==> src/rtl/alu_bus_sequencer_if.sv <==
`default_nettype none
// ============================================================================
// Module      : alu_bus_sequencer_if
// Description : Request, result and tristate-enable signals of the ALU result
//               bus sequencer, bundled with requester/sequencer views.
// Revision    : 1.0 - initial release
// ============================================================================
interface alu_bus_sequencer_if #(
    parameter int WIDTH  = 32,
    parameter int NUNITS = 8,
    parameter int SEL_W  = 3
);
    logic              op_valid;
    logic              op_ready;
    logic [SEL_W-1:0]  op_sel;
    logic [NUNITS-1:0] bus_en_n;
    logic [WIDTH-1:0]  bus_in;
    logic              res_valid;
    logic              res_ready;
    logic [WIDTH-1:0]  result;
    logic              zero;
    logic              neg;
    logic              sel_err;

    // Requester side: issues ops, provides the resolved bus, consumes results
    modport master (
        output op_valid, op_sel, bus_in, res_ready,
        input  op_ready, bus_en_n, res_valid, result, zero, neg, sel_err
    );

    // Sequencer side
    modport slave (
        input  op_valid, op_sel, bus_in, res_ready,
        output op_ready, bus_en_n, res_valid, result, zero, neg, sel_err
    );
endinterface
`default_nettype wire

==> src/rtl/alu_bus_sequencer.sv <==
`default_nettype none
// ============================================================================
// Module      : alu_bus_sequencer
// Description : Grants one ALU tristate driver the shared result bus for a
//               fixed settle window, captures the bus and holds the result.
// Revision    : 1.0 - initial release
// ============================================================================
module alu_bus_sequencer #(
    parameter int WIDTH  = 32,
    parameter int NUNITS = 8,
    parameter int SEL_W  = 3,
    parameter int SETTLE = 1
) (
    input  wire logic          clk,
    input  wire logic          reset_n,
    alu_bus_sequencer_if.slave bus
);
    localparam logic [1:0] c_IDLE  = 2'd0;
    localparam logic [1:0] c_DRIVE = 2'd1;
    localparam logic [1:0] c_HOLD  = 2'd2;

    localparam int                 c_CNT_W  = (SETTLE > 0) ? $clog2(SETTLE + 1) : 1;
    localparam logic [c_CNT_W-1:0] c_SETTLE = c_CNT_W'(SETTLE);
    localparam logic [31:0]        c_NUNITS = NUNITS;

    logic [1:0]         r_state;
    logic [1:0]         w_state_nxt;
    logic [SEL_W-1:0]   r_sel;
    logic [c_CNT_W-1:0] r_cnt;
    logic [WIDTH-1:0]   r_result;
    logic               r_zero;
    logic               r_neg;
    logic               r_sel_err;

    logic               w_sel_ok;
    logic               w_accept;
    logic               w_capture;
    logic               w_op_ready;
    logic               w_res_valid;
    logic [NUNITS-1:0]  w_en_n;

    assign w_sel_ok  = {{(32-SEL_W){1'b0}}, bus.op_sel} < c_NUNITS;
    assign w_accept  = (r_state == c_IDLE) && bus.op_valid;
    assign w_capture = (r_state == c_DRIVE) && (r_cnt == '0);

    // ------------------------------------------------------------------
    // State register
    // ------------------------------------------------------------------
    always_ff @(posedge clk) begin
        if (!reset_n) begin
            r_state <= c_IDLE;
        end else begin
            r_state <= w_state_nxt;
        end
    end

    // ------------------------------------------------------------------
    // Next-state logic
    // ------------------------------------------------------------------
    always_comb begin
        w_state_nxt = r_state;
        case (r_state)
            c_IDLE: begin
                if (bus.op_valid) begin
                    w_state_nxt = w_sel_ok ? c_DRIVE : c_HOLD;
                end
            end
            c_DRIVE: begin
                if (r_cnt == '0) begin
                    w_state_nxt = c_HOLD;
                end
            end
            c_HOLD: begin
                if (bus.res_ready) begin
                    w_state_nxt = c_IDLE;
                end
            end
            default: w_state_nxt = c_IDLE;
        endcase
    end

    // ------------------------------------------------------------------
    // Output decode: only DRIVE ever pulls an enable low, and only one
    // ------------------------------------------------------------------
    always_comb begin
        w_op_ready  = reset_n && (r_state == c_IDLE);
        w_res_valid = (r_state == c_HOLD);
        w_en_n      = '1;
        for (int i = 0; i < NUNITS; i++) begin
            if ((r_state == c_DRIVE) && (r_sel == SEL_W'(i))) begin
                w_en_n[i] = 1'b0;
            end
        end
    end

    // ------------------------------------------------------------------
    // Select/counter and result datapath
    // ------------------------------------------------------------------
    always_ff @(posedge clk) begin
        if (!reset_n) begin
            r_sel     <= '0;
            r_cnt     <= '0;
            r_result  <= '0;
            r_zero    <= 1'b0;
            r_neg     <= 1'b0;
            r_sel_err <= 1'b0;
        end else if (w_accept) begin
            r_sel <= bus.op_sel;
            r_cnt <= c_SETTLE;
            // An out-of-range unit never drives; report a zero result instead
            if (!w_sel_ok) begin
                r_result  <= '0;
                r_zero    <= 1'b1;
                r_neg     <= 1'b0;
                r_sel_err <= 1'b1;
            end
        end else if (w_capture) begin
            r_result  <= bus.bus_in;
            r_zero    <= (bus.bus_in == '0);
            r_neg     <= bus.bus_in[WIDTH-1];
            r_sel_err <= 1'b0;
        end else if (r_state == c_DRIVE) begin
            r_cnt <= r_cnt - 1'b1;
        end
    end

    assign bus.op_ready  = w_op_ready;
    assign bus.res_valid = w_res_valid;
    assign bus.bus_en_n  = w_en_n;
    assign bus.result    = r_result;
    assign bus.zero      = r_zero;
    assign bus.neg       = r_neg;
    assign bus.sel_err   = r_sel_err;

endmodule
`default_nettype wire

==> src/flat_wrapper.sv <==
// flat-port wrapper written by rule: the top's interface ports become plain ports
module alu_bus_sequencer_flat 
#(
    parameter int WIDTH  = 32,
    parameter int NUNITS = 8,
    parameter int SEL_W  = 3,
    parameter int SETTLE = 1
)
  (clk, reset_n, bus_op_valid, bus_op_sel, bus_bus_in, bus_res_ready, bus_op_ready, bus_bus_en_n, bus_res_valid, bus_result, bus_zero, bus_neg, bus_sel_err);
  alu_bus_sequencer_if #(.WIDTH(WIDTH), .NUNITS(NUNITS), .SEL_W(SEL_W)) bus_i ();
  input  wire logic clk;
  input  wire logic reset_n;
  input wire logic [$bits(bus_i.op_valid)-1:0] bus_op_valid;
  input wire logic [$bits(bus_i.op_sel)-1:0] bus_op_sel;
  input wire logic [$bits(bus_i.bus_in)-1:0] bus_bus_in;
  input wire logic [$bits(bus_i.res_ready)-1:0] bus_res_ready;
  output wire logic [$bits(bus_i.op_ready)-1:0] bus_op_ready;
  output wire logic [$bits(bus_i.bus_en_n)-1:0] bus_bus_en_n;
  output wire logic [$bits(bus_i.res_valid)-1:0] bus_res_valid;
  output wire logic [$bits(bus_i.result)-1:0] bus_result;
  output wire logic [$bits(bus_i.zero)-1:0] bus_zero;
  output wire logic [$bits(bus_i.neg)-1:0] bus_neg;
  output wire logic [$bits(bus_i.sel_err)-1:0] bus_sel_err;
  assign bus_i.op_valid = bus_op_valid;
  assign bus_i.op_sel = bus_op_sel;
  assign bus_i.bus_in = bus_bus_in;
  assign bus_i.res_ready = bus_res_ready;
  assign bus_op_ready = bus_i.op_ready;
  assign bus_bus_en_n = bus_i.bus_en_n;
  assign bus_res_valid = bus_i.res_valid;
  assign bus_result = bus_i.result;
  assign bus_zero = bus_i.zero;
  assign bus_neg = bus_i.neg;
  assign bus_sel_err = bus_i.sel_err;
  alu_bus_sequencer #(.WIDTH(WIDTH), .NUNITS(NUNITS), .SEL_W(SEL_W), .SETTLE(SETTLE)) u_core (.clk(clk), .reset_n(reset_n), .bus(bus_i));
endmodule
==> config.mk <==
export PLATFORM = ihp-sg13g2
export DESIGN_NAME = alu_bus_sequencer_flat
export DESIGN_NICKNAME = d
export VERILOG_FILES = /design/src/rtl/alu_bus_sequencer_if.sv /design/src/rtl/alu_bus_sequencer.sv /design/src/flat_wrapper.sv
export SDC_FILE = /design/constraint.sdc
export NUM_CORES = 1
export LEC_CHECK = 0
export ABC_AREA = 1
export BUFFER_PORTS_ARGS = -buffer_cell sg13g2_buf_2
export CAP_MARGIN = 20
export CELL_PAD_IN_SITES_DETAIL_PLACEMENT = 2
export CELL_PAD_IN_SITES_GLOBAL_PLACEMENT = 2
export CORE_UTILIZATION = 29
export DETAILED_ROUTE_END_ITERATION = 10
export GPL_TIMING_DRIVEN = 0
export HOLD_SLACK_MARGIN = 0.12
export PLACE_DENSITY = 0.88
export SETUP_SLACK_MARGIN = 0.2
export SLEW_MARGIN = 10
export SYNTH_ARGS = -nofsm -noshare
export SYNTH_HDL_FRONTEND = slang
export SYNTH_SLANG_ARGS = --single-unit
==> constraint.sdc <==
create_clock -name clk -period 1.1 [get_ports clk]
set_input_delay 0.22 -clock clk [delete_from_list [all_inputs] [get_ports clk]]
set_output_delay 0.22 -clock clk [all_outputs]
set_load 0.005 [all_outputs]
==> flow_metrics.env <==
export IMPL_status="complete, no violations"
export IMPL_crit_slowest_cell="dfrbpq_2"
export IMPL_io_buffers=81
export IMPL_htreeDepth=3
export IMPL_worstPathCellList="inv_4 > nand2_2 > nor2_2 > nand3_1 > buf_2"
export IMPL_root_buffer="buf_4"
export IMPL_drv_fanout=0
export IMPL_synth_simple_gate_area_share_pct=12.64
export IMPL_dr_total_vias=1868
export IMPL_wl_per_cell_um=25.78
export IMPL_syn_area_per_cell_um2=15.42
export IMPL_fin_nets=424
export IMPL_multi_input_area_um2=1163
export IMPL_start_util_pct=30.48
export IMPL_metal4_usage_pct=0
export IMPL_tritoncts="built"
export IMPL_p_total_mw=3.347
export IMPL_finalInstanceArea_um2=5563
export IMPL_post_route_period_util_pct=97.12
export IMPL_ir_drop_uv=6754
export IMPL_syn_inst=215
export IMPL_antenna_found_initial=0
export IMPL_crit_type="register to output pin"
export IMPL_grt_pass1_vias=2122
export IMPL_grt_use_metal3_pct=9.552
export IMPL_crit_arrival_ns=0.85
export IMPL_fillers=716
export IMPL_first_pass_iters=4
export IMPL_netlist_area_um2=3315
export IMPL_synth_comb_area_leader="compound AO/OA/AOI/OAI gates"
export IMPL_swShare_pct=18.42
export IMPL_cap_viol_max_count=0
export IMPL_route_detailed_drc=0
export IMPL_die_w_um=141.9
export IMPL_holdCritPathClass="input pin to register"
export IMPL_comb_power_share_pct=18.8
export IMPL_drive_gt1_share_pct=36.98
export IMPL_tns_ns=0
export IMPL_ant_nets=0
export IMPL_cts_buffers_inserted=9
export IMPL_critical_path_max_stage_delay_ns=0.20
export IMPL_min_period_ns=1.068
export IMPL_clock_sinks=39
export IMPL_p_seq_share_pct=62.9
export IMPL_dp_hpwl_um=7441
export IMPL_clk_pin_slew_ns=0.04
export IMPL_clk_latency_ns=0.22
export IMPL_ys_seq_area_share_pct=57.64
export IMPL_synth_mux_area_fraction_pct=0
export IMPL_synth_xor_area_share_pct=0
export IMPL_clockPowerShare_pct=18.3
export IMPL_pin_count=84
export IMPL_die_area_um2=20140
export IMPL_p_int_mw=2.731
export IMPL_ctsHoldBuffers=0
export IMPL_grt_busiest_layer="Metal2"
export IMPL_leakage_nw=362.7
export IMPL_nWellTaps=0
export IMPL_hold_path_depth=3
export IMPL_mostFrequentLayoutCells="buf_2, tiehi, inv_1, dfrbpq_1, o21ai_1"
export IMPL_fmax_mhz=936.0
export IMPL_area_growth_synth_to_final_pct=67.82
export IMPL_wirelength_um=9900
export IMPL_synth_distinct_cells=18
export IMPL_worst_setup_path_end_kind="output pin"
export IMPL_die_h_um=141.9
export IMPL_slew_headroom_pct=92.69
export IMPL_worst_hold_slack_ns=0.1804
export IMPL_worst_setup_path_start_kind="register"
export IMPL_p_switching_uw=616.5
export IMPL_via_per_inst=4.865
export IMPL_cp_required_ns=0.88
export IMPL_power_density_nw_per_um2=601.7
export IMPL_cts_max_path_buffers=2
export IMPL_place_area_um2=4405
export IMPL_grt_overflow=0
export IMPL_worst_r2r_path_depth=10
export IMPL_gp_congestion=0.5221
export IMPL_grt_use_metal2_pct=18.09
export IMPL_synth_compound_area_share_pct=19.43
export IMPL_timing_final_max_slew_violations=0
export IMPL_tightest_slew_ns=0.1833
export IMPL_synth_seq_cells=39
export IMPL_rsz0062_at_grt="true"
export IMPL_yosys_warnings=1
export IMPL_final_common_cell="buf_2"
export IMPL_std_cell_rows=27
export IMPL_grt_pass1_wl_um=14520
export IMPL_drtIter0Drc=85
export IMPL_fin_worst_skew_ns=0.002795
export IMPL_grt_usage_pct=6.664
export IMPL_grt_max_degree=9
export IMPL_core_area_um2=10880
export IMPL_crit_fanout=4
export IMPL_num_antenna_cells=0
export IMPL_final_hold_violation_count=0
export IMPL_finalSetupViolCount=0
export IMPL_seqCellArea_um2=1916
layer usage:
layer | vias up | wire (um) | share of wire [%]
Metal1 | 1025 | - | -
Metal2 | 835 | 5958 | 60
Metal3 | 8 | 3922 | 40
Metal4 | 0 | 19 | 0.19
Metal5 | - | 0 | 0
Yosys cell counts:
cell type	number	area share [%]
dfrbpq_1	39	58
a21oi_1	37	10
inv_1	36	5.9
o21ai_1	34	9.3
nor2_1	22	4.8
nand3_1	12	3.3
nand2_1	9	2.0
buf_1	8	1.8
buf_2	4	1.1
nor2b_1	3	0.82
nor3_1	3	0.82
buf_4	2	0.88
and2_1	1	0.27
inv_2	1	0.22
nand2b_1	1	0.27
nand3b_1	1	0.38
tiehi	1	0.22
tielo	1	0.22
final timing paths:
kind	from	slack, ns	endpoint
setup / recovery	u_core.r_state[1]$_SDFFE_PN0P_	0.03	bus_bus_en_n[0]
hold / removal	reset_n	0.18	u_core.bus.result[15]$_SDFFE_PN0P_
hold reg to reg	u_core.bus.result[27]$_SDFFE_PN0P_	0.29	u_core.bus.result[27]$_SDFFE_PN0P_
setup reg to reg	u_core.r_state[1]$_SDFFE_PN0P_	0.05	u_core.bus.result[22]$_SDFFE_PN0P_
state kept, by name, indices dropped and copies added, names as in the netlist:
name               count
u_core.bus.result     32
u_core.r_state         2
u_core.r_sel           3
u_core.bus.zero        1
u_core.r_cnt           1
power by group through the flow:
stage / sequential [mW] / combinational [mW] / clock (mW)
after floorplan: 2.12 / 0.157 / 0
after global placement: 2.12 / 0.336 / 0
after detailed placement: 2.12 / 0.362 / 0
after CTS: 2.10 / 0.559 / 0.646
after global routing: 2.11 / 0.684 / 0.694
final: 2.11 / 0.629 / 0.612
layout make-up:
cell class | count | area share [%]
Clock inverter | 1 | 0.09785
Multi-Input combinational cell | 123 | 20.91
Sequential cell | 39 | 34.44
Buffer | 14 | 5.708
Tie cell | 40 | 5.219
Inverter | 37 | 3.751
Clock buffer | 9 | 2.348
Timing Repair Buffer | 121 | 27.53
kinds of logic after synthesis:
kind of cell | count (synthesis)
other cells | 2
simple gates | 52
compound gates | 71
flops | 39
buf+inv | 51
critical path, delay by kind of cell (launching register included):
kind | cells | cell delay, ns
and+or+nand+nor | 3 | 0.29
DFF | 1 | 0.20
buffers and inverters | 2 | 0.14
timing repair:
item,4_1_cts,5_1_grt
pin swaps,13,13
gates resized for setup,68,22
gates cloned,0,0
endpoints found under the setup margin,44,49
setup buffers,21,8
per-stage QoR:
stage          setup WS [ns]  utilization (%)  cells
6_report             0.03167            51.15    384
2_1_floorplan         0.3082                -    253
4_1_cts              0.02242            48.68    376
5_1_grt             -0.04143            51.15    384
3_5_place_dp         -0.1873            40.51    345
3_3_place_gp          0.1153            39.77    334
Power figures use the tool's default switching activity.
